`src/rtl/uart_pkg.sv`:
```
// Shared UART definitions: FSM state encoding, default line settings and frame
// lengths used by both the receiver and the 8N1 transmitter.
package uart_pkg;

  typedef logic [2:0] uart_state_t;

  localparam int unsigned FREQ_DEFAULT = 12000000;
  localparam int unsigned BAUD_DEFAULT = 9600;

  localparam int unsigned DATA_BITS      = 8;
  localparam int unsigned FRAME_BITS_8N1 = 10;
  localparam int unsigned FRAME_BITS_8E1 = 11;

  localparam logic [2:0] ST_IDLE   = 3'd0;
  localparam logic [2:0] ST_START  = 3'd1;
  localparam logic [2:0] ST_DATA   = 3'd2;
  localparam logic [2:0] ST_PARITY = 3'd3;
  localparam logic [2:0] ST_STOP   = 3'd4;

  // Even parity: the parity bit makes the total count of ones even.
  function automatic logic even_parity(input logic [DATA_BITS-1:0] data);
    return ^data;
  endfunction

endpackage

```
`src/rtl/uart_sync2.sv`:
```
// Two-flop synchronizer for an asynchronous input that idles high; both flops
// reset to 1 so an idle line never looks like an edge coming out of reset.
module uart_sync2 (
  input  logic clk,
  input  logic nrst,
  input  logic d_i,
  output logic q_o
);

  logic meta_q;
  logic sync_q;

  always_ff @(posedge clk or negedge nrst) begin
    if (!nrst) begin
      meta_q <= 1'b1;
      sync_q <= 1'b1;
    end else begin
      meta_q <= d_i;
      sync_q <= meta_q;
    end
  end

  assign q_o = sync_q;

endmodule

```
`src/rtl/uart_rx.sv`:
```
// UART receiver (8N1) with a one-entry valid/ready holding register.
// Define UART_RX_PARITY_EN to receive 8E1 frames and flag parity errors.
module uart_rx
  import uart_pkg::*;
#(
  parameter int unsigned FREQ         = FREQ_DEFAULT,
  parameter int unsigned BAUD         = BAUD_DEFAULT,
  parameter int unsigned CLKS_PER_BIT = FREQ / BAUD,
  parameter int unsigned HALF         = (CLKS_PER_BIT - 1) / 2
) (
  input  logic       clk,
  input  logic       nrst,
  input  logic       rx,
  input  logic       rx_ready,
  output logic [7:0] rx_data,
  output logic       rx_valid,
  output logic       rx_busy,
  output logic       frame_err,
  output logic       overrun,
  output logic       parity_err
);

  localparam int unsigned CNT_W = $clog2(CLKS_PER_BIT);
  localparam logic [CNT_W-1:0] CNT_HALF = CNT_W'(HALF);
  localparam logic [CNT_W-1:0] CNT_LAST = CNT_W'(CLKS_PER_BIT - 1);

  logic              rx_s;
  logic              rx_prev_q;
  uart_state_t       state_q, state_d;
  logic [CNT_W-1:0]  baud_cnt_q, baud_cnt_d;
  logic [2:0]        bit_idx_q, bit_idx_d;
  logic [7:0]        shreg_q, shreg_d;
  logic [7:0]        data_q, data_d;
  logic              valid_q, valid_d;
  logic              ferr_q, ferr_d;
  logic              ovr_q, ovr_d;
  logic              stop_sample;
  logic              stop_ok;

  uart_sync2 u_sync (
    .clk  (clk),
    .nrst (nrst),
    .d_i  (rx),
    .q_o  (rx_s)
  );

`ifdef UART_RX_PARITY_EN
  logic par_bad_q, par_bad_d;
  logic perr_q, perr_d;
`endif

  always_comb begin
    state_d     = state_q;
    baud_cnt_d  = baud_cnt_q + CNT_W'(1);
    bit_idx_d   = bit_idx_q;
    shreg_d     = shreg_q;
    stop_sample = 1'b0;
`ifdef UART_RX_PARITY_EN
    par_bad_d   = par_bad_q;
`endif

    case (state_q)
      ST_IDLE: begin
        baud_cnt_d = '0;
        // Only a 1->0 transition starts a frame; a line stuck low is ignored.
        if (rx_prev_q && !rx_s) begin
          state_d = ST_START;
`ifdef UART_RX_PARITY_EN
          par_bad_d = 1'b0;
`endif
        end
      end
      ST_START: begin
        if (baud_cnt_q == CNT_HALF) begin
          baud_cnt_d = '0;
          if (!rx_s) begin
            bit_idx_d = '0;
            state_d   = ST_DATA;
          end else begin
            state_d = ST_IDLE;
          end
        end
      end
      ST_DATA: begin
        if (baud_cnt_q == CNT_LAST) begin
          baud_cnt_d = '0;
          shreg_d    = {rx_s, shreg_q[7:1]};
          bit_idx_d  = bit_idx_q + 3'd1;
          if (bit_idx_q == 3'd7) begin
`ifdef UART_RX_PARITY_EN
            state_d = ST_PARITY;
`else
            state_d = ST_STOP;
`endif
          end
        end
      end
`ifdef UART_RX_PARITY_EN
      ST_PARITY: begin
        if (baud_cnt_q == CNT_LAST) begin
          baud_cnt_d = '0;
          par_bad_d  = (rx_s != even_parity(shreg_q));
          state_d    = ST_STOP;
        end
      end
`endif
      ST_STOP: begin
        // Returning to IDLE at mid-stop leaves half a bit to catch the next start edge.
        if (baud_cnt_q == CNT_LAST) begin
          baud_cnt_d  = '0;
          stop_sample = 1'b1;
          state_d     = ST_IDLE;
        end
      end
      default: begin
        baud_cnt_d = '0;
        state_d    = ST_IDLE;
      end
    endcase
  end

`ifdef UART_RX_PARITY_EN
  assign stop_ok = rx_s && !par_bad_q;
`else
  assign stop_ok = rx_s;
`endif

  always_comb begin
    data_d  = data_q;
    valid_d = valid_q;
    ferr_d  = 1'b0;
    ovr_d   = 1'b0;
`ifdef UART_RX_PARITY_EN
    perr_d  = 1'b0;
`endif

    if (valid_q && rx_ready) begin
      valid_d = 1'b0;
    end

    if (stop_sample) begin
      if (!rx_s) begin
        ferr_d = 1'b1;
`ifdef UART_RX_PARITY_EN
      end else if (par_bad_q) begin
        perr_d = 1'b1;
`endif
      end else if (stop_ok && (!valid_q || rx_ready)) begin
        data_d  = shreg_q;
        valid_d = 1'b1;
      end else begin
        // Holding register still owned by the consumer: keep the old byte.
        ovr_d = 1'b1;
      end
    end
  end

  always_ff @(posedge clk or negedge nrst) begin
    if (!nrst) begin
      rx_prev_q  <= 1'b1;
      state_q    <= ST_IDLE;
      baud_cnt_q <= '0;
      bit_idx_q  <= '0;
      shreg_q    <= '0;
      data_q     <= '0;
      valid_q    <= 1'b0;
      ferr_q     <= 1'b0;
      ovr_q      <= 1'b0;
    end else begin
      rx_prev_q  <= rx_s;
      state_q    <= state_d;
      baud_cnt_q <= baud_cnt_d;
      bit_idx_q  <= bit_idx_d;
      shreg_q    <= shreg_d;
      data_q     <= data_d;
      valid_q    <= valid_d;
      ferr_q     <= ferr_d;
      ovr_q      <= ovr_d;
    end
  end

`ifdef UART_RX_PARITY_EN
  always_ff @(posedge clk or negedge nrst) begin
    if (!nrst) begin
      par_bad_q <= 1'b0;
      perr_q    <= 1'b0;
    end else begin
      par_bad_q <= par_bad_d;
      perr_q    <= perr_d;
    end
  end

  assign parity_err = perr_q;
`else
  assign parity_err = 1'b0;
`endif

  assign rx_data   = data_q;
  assign rx_valid  = valid_q;
  assign rx_busy   = (state_q != ST_IDLE);
  assign frame_err = ferr_q;
  assign overrun   = ovr_q;

endmodule

```
`config.mk`:
```
export PLATFORM = ihp-sg13g2
export DESIGN_NAME = uart_rx
export DESIGN_NICKNAME = d
export VERILOG_FILES = /design/src/rtl/uart_pkg.sv /design/src/rtl/uart_sync2.sv /design/src/rtl/uart_rx.sv
export SDC_FILE = /design/constraint.sdc
export NUM_CORES = 1
export LEC_CHECK = 0
export BUFFER_PORTS_ARGS = -buffer_cell sg13g2_buf_2
export CAP_MARGIN = 20
export CORE_MARGIN = 25
export CORE_UTILIZATION = 32
export DETAILED_ROUTE_END_ITERATION = 10
export GPL_TIMING_DRIVEN = 0
export MAX_ROUTING_LAYER = Metal4
export PLACE_DENSITY = 0.51
export SYNTH_ARGS = -nofsm -noshare
export SYNTH_HDL_FRONTEND = slang
export SYNTH_HIERARCHICAL = 1
export SYNTH_SLANG_ARGS = --single-unit
```
`constraint.sdc`:
```
create_clock -name clk -period 1.8 [get_ports clk]
set_input_delay 0.09 -clock clk [delete_from_list [all_inputs] [get_ports clk]]
set_output_delay 0.09 -clock clk [all_outputs]
set_load 0.01 [all_outputs]
```
==> flow_summary.ini, run 1 <==
[sta]
finalSetupTns_ps = 0
finalCritPeriodShare = 0.731
fanout_violations = 0
rsz0062_at_grt = no
fmax_ghz = 0.760
final-hold-violation-count = 0
relSlewSlack = 0.906
final-setup-viol-count = 0
worst_pin_slew_ps = 237
finalCriticalPeriod_ps = 1320
slew_violations = 0
fin_worst_skew_ps = 4.65

[drt]
postRouteAntennaNets = 0
routed_via_density = 6.22
routedWlPerCell_um = 25.6
drtIter0Drc = 40
wl_um = 4790
drt_pre_antenna_iters = 5
vias = 1164
drc = 0

[clock_network]
cts_max_level = 3
cts_root_buf = buf_4
cts_buffers = 9
clock_latency_ps = 230
cts_buffer_depth = 2
clk_pin_slew_ps = 40
cts_sinks = 39
ctsHoldBuffers = 1
cts_tree = done
postCtsSetupRepairBufs = 0
cts_resized = 0

[critical_path]
critPathTopFamily = buffers and inverters
path_max_fanout = 8
cp.arrival_ps = 1430
r2r-start = state_q[0]
cp-end-kind = flop
crit_top_cell = buf_1
path_class = flop to flop
cp.required_ps = 1910
cp.buffers_inverters = 4
path_cells = buf_1 > buf_1 > nor2_1 > nand3_1 > buf_2 > buf_1 > mux2_1
r2r_end = shreg_q[5]
slowest_stage = dfrbpq_1
rrSetupSlack_ps = 480
worst_path_largest_cell_delay_ps = 190
reg2reg_depth = 7
worstSetupStartpointType = flop

[grt]
grt_overflow = 0
grt_use_total = 0.0452
grt_pass1_wl_um = 7770
grt_max_degree = 9
grt_pass1_vias = 1244
antenna_found_initial = 0

[power]
p_sw_frac = 0.165
pwr_density_cell_mw_per_mm2 = 508
power_frac_comb = 0.063
power_switching_uw = 293
total_power_mw = 1.77
power_frac_clock = 0.214
irDropWorstVdd_mv = 2.53
seq_power_share = 0.723
intPower_mw = 1.48
leakagePower_nw = 377

[floorplanning]
taps = 0
start_util = 0.338
die_w_um = 149
rows = 25
dieArea_mm2 = 0.0222
io_pins = 17
coreArea_mm2 = 0.00930
fp.dieH_um = 149

[synth]
yosys_register_bits = 39
yosys.area.top_type_share = 0.608
synth_area_leaders = dfrbpq_1 (61%), mux2_1 (9.2%), nor2_1 (4.4%), xor2_1 (2.8%), nand2_1 (2.3%)
syn_inst = 153
seq_area_frac_synth = 0.608
ys_warn_count = 4
ys_types = 31
syn_avg_cell_area_um2 = 20.5
yosys.area.top_type = dfrbpq_1
synth_nets = 157
synth_area_mm2 = 0.00314

[layout]
antenna_cells = 0
multi_input_area_mm2 = 0.00114
nets = 192
final-seq-area_mm2 = 0.00191
layout_common_cells = dfrbpq_1 (39), nor2_1 (19), mux2_1 (16), buf_2 (16), buf_1 (11)
fin_util = 0.375
synthToLayoutAreaGrowth_pct = 11.0
layout_commonest_cell = dfrbpq_1
fill_cells = 588
layout-drive-gt1-share = 0.166

[worst_hold_path]
hold_path.class = input pin to async pin

[placed_design]
io_buffers = 15
dp_hpwl_um = 3590
gp_congestion = 0.586

[job]
drv_cap = 0

[run_status]
status = complete, no violations
-- state kept, by name, indices dropped and copies added (netlist names), 3 cells and up --
name	flops
baud_cnt_q	11
bit_idx_q	3
rx_data	8
shreg_q	8
state_q	3
-- worst max path at each step --
| stage | startpoint | to | slack (ps) | cells past startpoint |
|---|---|---|---|---|
| 2_1_floorplan | baud_cnt_q[2] | rx_data[0] | 670 | 6 |
| 6_report | state_q[0] | shreg_q[5] | 480 | 7 |
| 3_3_place_gp | baud_cnt_q[2] | rx_data[0] | 510 | 6 |
| 5_1_grt | state_q[0] | shreg_q[5] | 360 | 7 |
| 3_5_place_dp | state_q[0] | shreg_q[6] | 480 | 7 |
| 4_1_cts | state_q[0] | shreg_q[6] | 460 | 7 |
-- Yosys cell counts (all sizes together) --
cell	n
a21oi	5
nand2	10
nor2	20
or4	2
a21o	1
or2	2
xor2	6
and3	1
a22oi	2
nor4	3
mux2	16
o21ai	5
nor3	3
nand3b	1
nor2b	2
and2	2
nand2b	7
buf	5
nand4	3
tielo	1
a221oi	1
nand3	7
xnor2	4
dfrbpq	39
inv	5
-- stage by stage --
step	std cells	setup WS (ps)	cell area, um^2	hold slack (ps)
4_1_cts	187	457	3490	35.8
5_1_grt	187	364	3490	20.8
2_1_floorplan	153	673	3140	138
3_5_place_dp	176	480	3340	187
6_report	187	484	3490	39.1
3_3_place_gp	168	508	3280	185
-- cell families (layout without fill, tap and decap cells) --
| logic type | count (synthesis) | count (layout) | synth area share |
|---|---|---|---|
| flip-flops | 39 | 39 | 0.608 |
| other | 1 | 1 | 0.00231 |
| AND/OR/NAND/NOR | 63 | 63 | 0.180 |
| XOR/XNOR | 10 | 10 | 0.0462 |
| multiplexers | 16 | 16 | 0.0924 |
| AO/OA/AOI/OAI | 14 | 14 | 0.0444 |
| buffers and inverters | 10 | 44 | 0.0271 |
-- final cells by class --
cell class              count  area share
plain buffers               5      0.0156
clock buffers               9      0.0374
clock inverters             1     0.00156
inverters                   5     0.00884
multi-input cells         103       0.327
flip-flops and latches     39       0.548
tie cells                   1     0.00208
repair buffers             24      0.0603
-- metal layers --
layer   routed length (um)  vias up  GRT usage
Metal1                   -      621          -
Metal2                2630      534     0.0768
Metal3                2140        9     0.0556
Metal4                  20        0          0
Metal5                   0        -          -
-- power groups by stage --
stage / clock [mW] / combinational [mW] / sequential, mW
6_report: 0.379 / 0.112 / 1.28
5_1_grt: 0.429 / 0.127 / 1.29
3_3_place_gp: 0 / 0.104 / 1.29
2_1_floorplan: 0 / 0.0774 / 1.29
3_5_place_dp: 0 / 0.111 / 1.30
4_1_cts: 0.394 / 0.113 / 1.28
-- worst register-to-register path: cells and delay by family, from the launching register on --
| kind | cells | stage delay (ps) |
|---|---|---|
| buf+inv | 4 | 520 |
| flops | 1 | 190 |
| mux | 1 | 160 |
| simple gates | 2 | 320 |
No activity file was read; power rests on OpenSTA's default activity.
==> run 2, diff against run 1 <==
Settings changed: PLACE_DENSITY 0.51 to 0.53.
Clock period 1.8 ns to 1.21 ns, I/O delays scaled along.
==> run 2 against run 1 <==
  * Register-to-register slack worse by 430 ps
  * Clock skew down 0.88 ps
  * Setup slack worse by 430 ps
  * Core utilization rose by 1.2 points
  * Power increased by 50%
  * First-iteration DRC count fell by 25%
  * Via count up 1.3%
  * Critical path depth shrank 1
  * Combinational power up 81%
  * Largest power group unchanged
  * Clock-buffer cell count stayed put
==> flow_summary.ini, run 2 (synthesis gave the netlist of run 1 again) <==
[run_status]
status = complete, no violations

[job]
drv_cap = 0

[clock_network]
cts_max_level = 3
cts_root_buf = buf_4
cts_sinks = 39
cts_tree = done
cts_buffers = 9
clk_pin_slew_ps = 40
clock_latency_ps = 220
cts_buffer_depth = 2

[placed_design]
io_buffers = 15
pre_cts_ws_ps = -95.2
dp_cells = 177
placement.cell_area_mm2 = 0.00334
dp_hpwl_um = 3570
gp_congestion = 0.600

[drt]
wl_metal3_um = 2090
routedWlPerCell_um = 23.9
drc = 0
wl_metal4_um = 37
wl_um = 4680
routed_via_density = 6.02
postRouteAntennaNets = 0
vias = 1179
wl_metal2_um = 2560
drtIter0Drc = 30
drt_pre_antenna_iters = 4

[sta]
finalCriticalPeriod_ps = 1160
slew_violations = 0
relSlewSlack = 0.908
worst_pin_slew_ps = 232
rsz0062_at_grt = yes
fmax_ghz = 0.864
timing.hold.ws_ps = 41.4
final-hold-violation-count = 0
final-setup-viol-count = 0
finalCritPeriodShare = 0.956
fin_worst_skew_ps = 3.76
finalSetupTns_ps = 0
fanout_violations = 0
fin_ws_ps = 53.0

[floorplanning]
start_util = 0.338
coreArea_mm2 = 0.00930
dieArea_mm2 = 0.0222
fp.dieH_um = 149
io_pins = 17
taps = 0
die_w_um = 149
rows = 25

[critical_path]
cp.arrival_ps = 1270
slowest_stage = dfrbpq_2
path_max_fanout = 8
cp.required_ps = 1320
worstSetupStartpointType = flop
worst_path_largest_cell_delay_ps = 200
path_cells = nor4_2 > and3_1 > nand4_1 > nor2b_2 > buf_8 > mux2_1
cp-end-kind = flop
path_class = flop to flop

[layout]
fin_util = 0.387
final_area_mm2 = 0.00360
fill_cells = 581
regMostFlops = baud_cnt_q
largest_register_ffs = 11
instances_no_fill = 196
nets = 201
synthToLayoutAreaGrowth_pct = 14.5
layout_common_cells = dfrbpq_1 (35), nor2_1 (17), buf_1 (17), buf_2 (17), mux2_1 (16)
antenna_cells = 0
layout_commonest_cell = dfrbpq_1
layout-drive-gt1-share = 0.209

[grt]
grt_max_degree = 9
grt_overflow = 0
grt_use_total = 0.0434
grt_pass1_wl_um = 7620
grt_pass1_vias = 1223
antenna_found_initial = 0

[power]
pwr_density_cell_mw_per_mm2 = 740
total_power_mw = 2.66
irDropWorstVdd_mv = 7.94
leakagePower_nw = 373

[worst_hold_path]
hold_path.class = input pin to flop
run 2: where the power goes:
group / internal [mW] / switching, mW
Clock: 0.275 / 0.277
Combinational: 0.101 / 0.102
Sequential: 1.86 / 0.0541
run 2: critical path: cells and delay by family, from the launching register on:
family                 cells  cell delay [ps]
flip-flops                 1              200
multiplexers               1              150
buffers and inverters      1              110
AND/OR/NAND/NOR            4              570
run 2: final timing paths:
check / to / from / cells past startpoint / slack, ps
worst max-delay path: rx_data[0] / baud_cnt_q[1] / 6 / 50
worst max register to register: rx_data[0] / baud_cnt_q[1] / 6 / 50
worst min-delay path: overrun / rx_ready / 3 / 40
min in group asynchronous: shreg_q[5] / nrst / 3 / 320
worst min register to register: u_sync/q_o / u_sync/meta_q / 0 / 190
max in group asynchronous: shreg_q[0] / nrst / 4 / 600
run 2: repair_timing:
item	in CTS	in global routing
pin swaps	4	4
hold buffers	1	0
hold endpoints to repair	1	0
resized for setup	4	8
setup endpoints to repair	16	22
setup buffers	3	5
run 2: area by class of cell:
class / count / area [um^2] / share of cell area
Tie cell: 1 / 7.26 / 0.00202
Sequential cell: 39 / 1920 / 0.533
Clock buffer: 9 / 131 / 0.0363
Multi-Input combinational cell: 103 / 1150 / 0.320
Buffer: 5 / 54.4 / 0.0151
Clock inverter: 1 / 5.44 / 0.00151
Timing Repair Buffer: 33 / 301 / 0.0837
Inverter: 5 / 30.8 / 0.00857
run 2: metal layers:
| layer | track usage | up-vias | part of all wire |
|---|---|---|---|
| Metal1 | - | 639 | - |
| Metal4 | 0 | 0 | 0.0079 |
| Metal2 | 0.0796 | 531 | 0.55 |
| Metal5 | - | - | 0 |
| Metal3 | 0.0491 | 9 | 0.45 |
==> run 3, diff against run 2 <==
Settings changed: PLACE_DENSITY 0.53 to not set.
==> run 3 against run 2 <==
  * Register-to-register slack got worse by 50 ps
  * Sequential power about the same
  * Core utilization increased by 0.57 points
  * Fmax decreased by 4.2%
  * Sequential cell count unchanged
  * Die area unchanged
  * Clock power about the same
  * Worst hold slack got worse by 6.2 ps
  * Critical path type unchanged
==> flow_summary.ini, run 3 (synthesis gave the netlist of run 1 again) <==
[run_status]
status = complete, no violations

[grt]
grt_max_degree = 9
grt_use_total = 0.0437
grt_pass1_wl_um = 7550
grt_pass1_vias = 1233
antenna_found_initial = 0
grt_overflow = 0

[placed_design]
gp_congestion = 0.569
dp_hpwl_um = 3420
dp_cells = 176
io_buffers = 15
pre_cts_ws_ps = -84.2

[critical_path]
worstSetupStartpointType = flop
path_max_fanout = 8
r2r_end = rx_data[4]
cp.required_ps = 1320
critPathTopFamily = simple AND/OR/NAND/NOR gates
path_class = flop to flop
path_cells = nor4_2 > and3_1 > nand4_1 > nor2b_2 > buf_8 > mux2_1
rrSetupSlack_ps = 3
cp.buffers_inverters = 1
cp-end-kind = flop
slowest_stage = dfrbpq_2
reg2reg_depth = 6
worst_path_largest_cell_delay_ps = 190
worst-path-stages = 6
cp.arrival_ps = 1320
r2r-start = baud_cnt_q[1]

[sta]
relSlewSlack = 0.909
fin_ws_ps = 2.62
rsz0062_at_grt = yes
fin_worst_skew_ps = 3.45
final-hold-violation-count = 0
finalCritPeriodShare = 0.998
worst_pin_slew_ps = 227
fanout_violations = 0
slew_violations = 0
fmax_ghz = 0.828
finalSetupTns_ps = 0
finalCriticalPeriod_ps = 1210
final-setup-viol-count = 0

[power]
seq_power_share = 0.715
power_switching_uw = 437
leakagePower_nw = 367
intPower_mw = 2.23
p_sw_frac = 0.164
pwr_density_cell_mw_per_mm2 = 730
power_frac_comb = 0.078
total_power_mw = 2.67
power_frac_clock = 0.207
irDropWorstVdd_mv = 4.32

[floorplanning]
fp.dieH_um = 149
die_w_um = 149
rows = 25
coreArea_mm2 = 0.00930
start_util = 0.338
io_pins = 17
taps = 0
dieArea_mm2 = 0.0222

[clock_network]
clk_pin_slew_ps = 40
cts_root_buf = buf_4
clock_latency_ps = 220
cts_buffer_depth = 2
cts_buffers = 9
cts_tree = done
cts_sinks = 39
cts_max_level = 3

[drt]
routed_via_density = 5.92
vias = 1189
wl_um = 4730
postRouteAntennaNets = 0
drt_pre_antenna_iters = 2
drc = 0
drtIter0Drc = 74
routedWlPerCell_um = 23.5

[layout]
regMostFlops = baud_cnt_q
layout_commonest_cell = dfrbpq_1
layout-drive-gt1-share = 0.224
nets = 206
largest_register_ffs = 11
layout_common_cells = dfrbpq_1 (35), buf_1 (21), buf_2 (18)
synthToLayoutAreaGrowth_pct = 16.2
fin_util = 0.393
antenna_cells = 0
instances_no_fill = 201

[worst_hold_path]
worstHoldStart = rx_ready
hold_path.class = input pin to flop
min_to = overrun
timing.hold.worst_path_depth = 3

[job]
drv_cap = 0
==> run 3: final cells by class <==
type	count	area, um^2
Clock inverter	1	5.44
Tie cell	1	7.26
Buffer	5	54.4
Clock buffer	9	131
Fill cell	586	5650
Timing Repair Buffer	38	339
Inverter	5	30.8
Multi-Input combinational cell	103	1170
Sequential cell	39	1920
==> run 3: repair_timing <==
item	in CTS	in global routing
endpoints found under the setup margin	16	26
setup buffers	7	9
gates cloned	0	0
hold buffers	1	0
endpoints found under the hold margin	1	0
gates resized for setup	5	11
pin swaps	5	5
==> run 3: tightest hold or removal path, stage by stage <==
cell	delay (ps)
buf_2	50
nand2b_1	80
nor2_1	30
==> run 3: metal layers <==
layer	wire [um]	global-route usage	vias to the layer above
Metal5	0	-	-
Metal4	57	0	0
Metal3	2000	0.0520	9
Metal2	2670	0.0766	531
Metal1	-	-	649
==> run 3: worst max-delay path by stage <==
| stage | from | to | slack (ps) |
|---|---|---|---|
| floorplan | baud_cnt_q[2] | rx_data[0] | 80 |
| global placement | baud_cnt_q[2] | rx_data[5] | -90 |
| detailed placement | baud_cnt_q[2] | rx_data[3] | -80 |
| CTS | state_q[0] | bit_idx_q[2] | 3 |
| global route | baud_cnt_q[1] | rx_data[6] | -90 |
| finish | baud_cnt_q[1] | rx_data[4] | 3 |
==> run 3: through the flow <==
stage	area (um^2)	hold WS [ps]
after floorplan	3140	108
after global routing	3650	25.6
after detailed placement	3340	173
after global placement	3280	173
after CTS	3550	27.2
final	3650	35.2
==> run 3: power by group through the flow <==
stage	combinational [mW]	sequential [mW]	clock, mW
2_1_floorplan	0.115	1.91	0
3_3_place_gp	0.158	1.92	0
3_5_place_dp	0.169	1.92	0
4_1_cts	0.203	1.91	0.574
5_1_grt	0.243	1.91	0.622
6_report	0.209	1.91	0.551
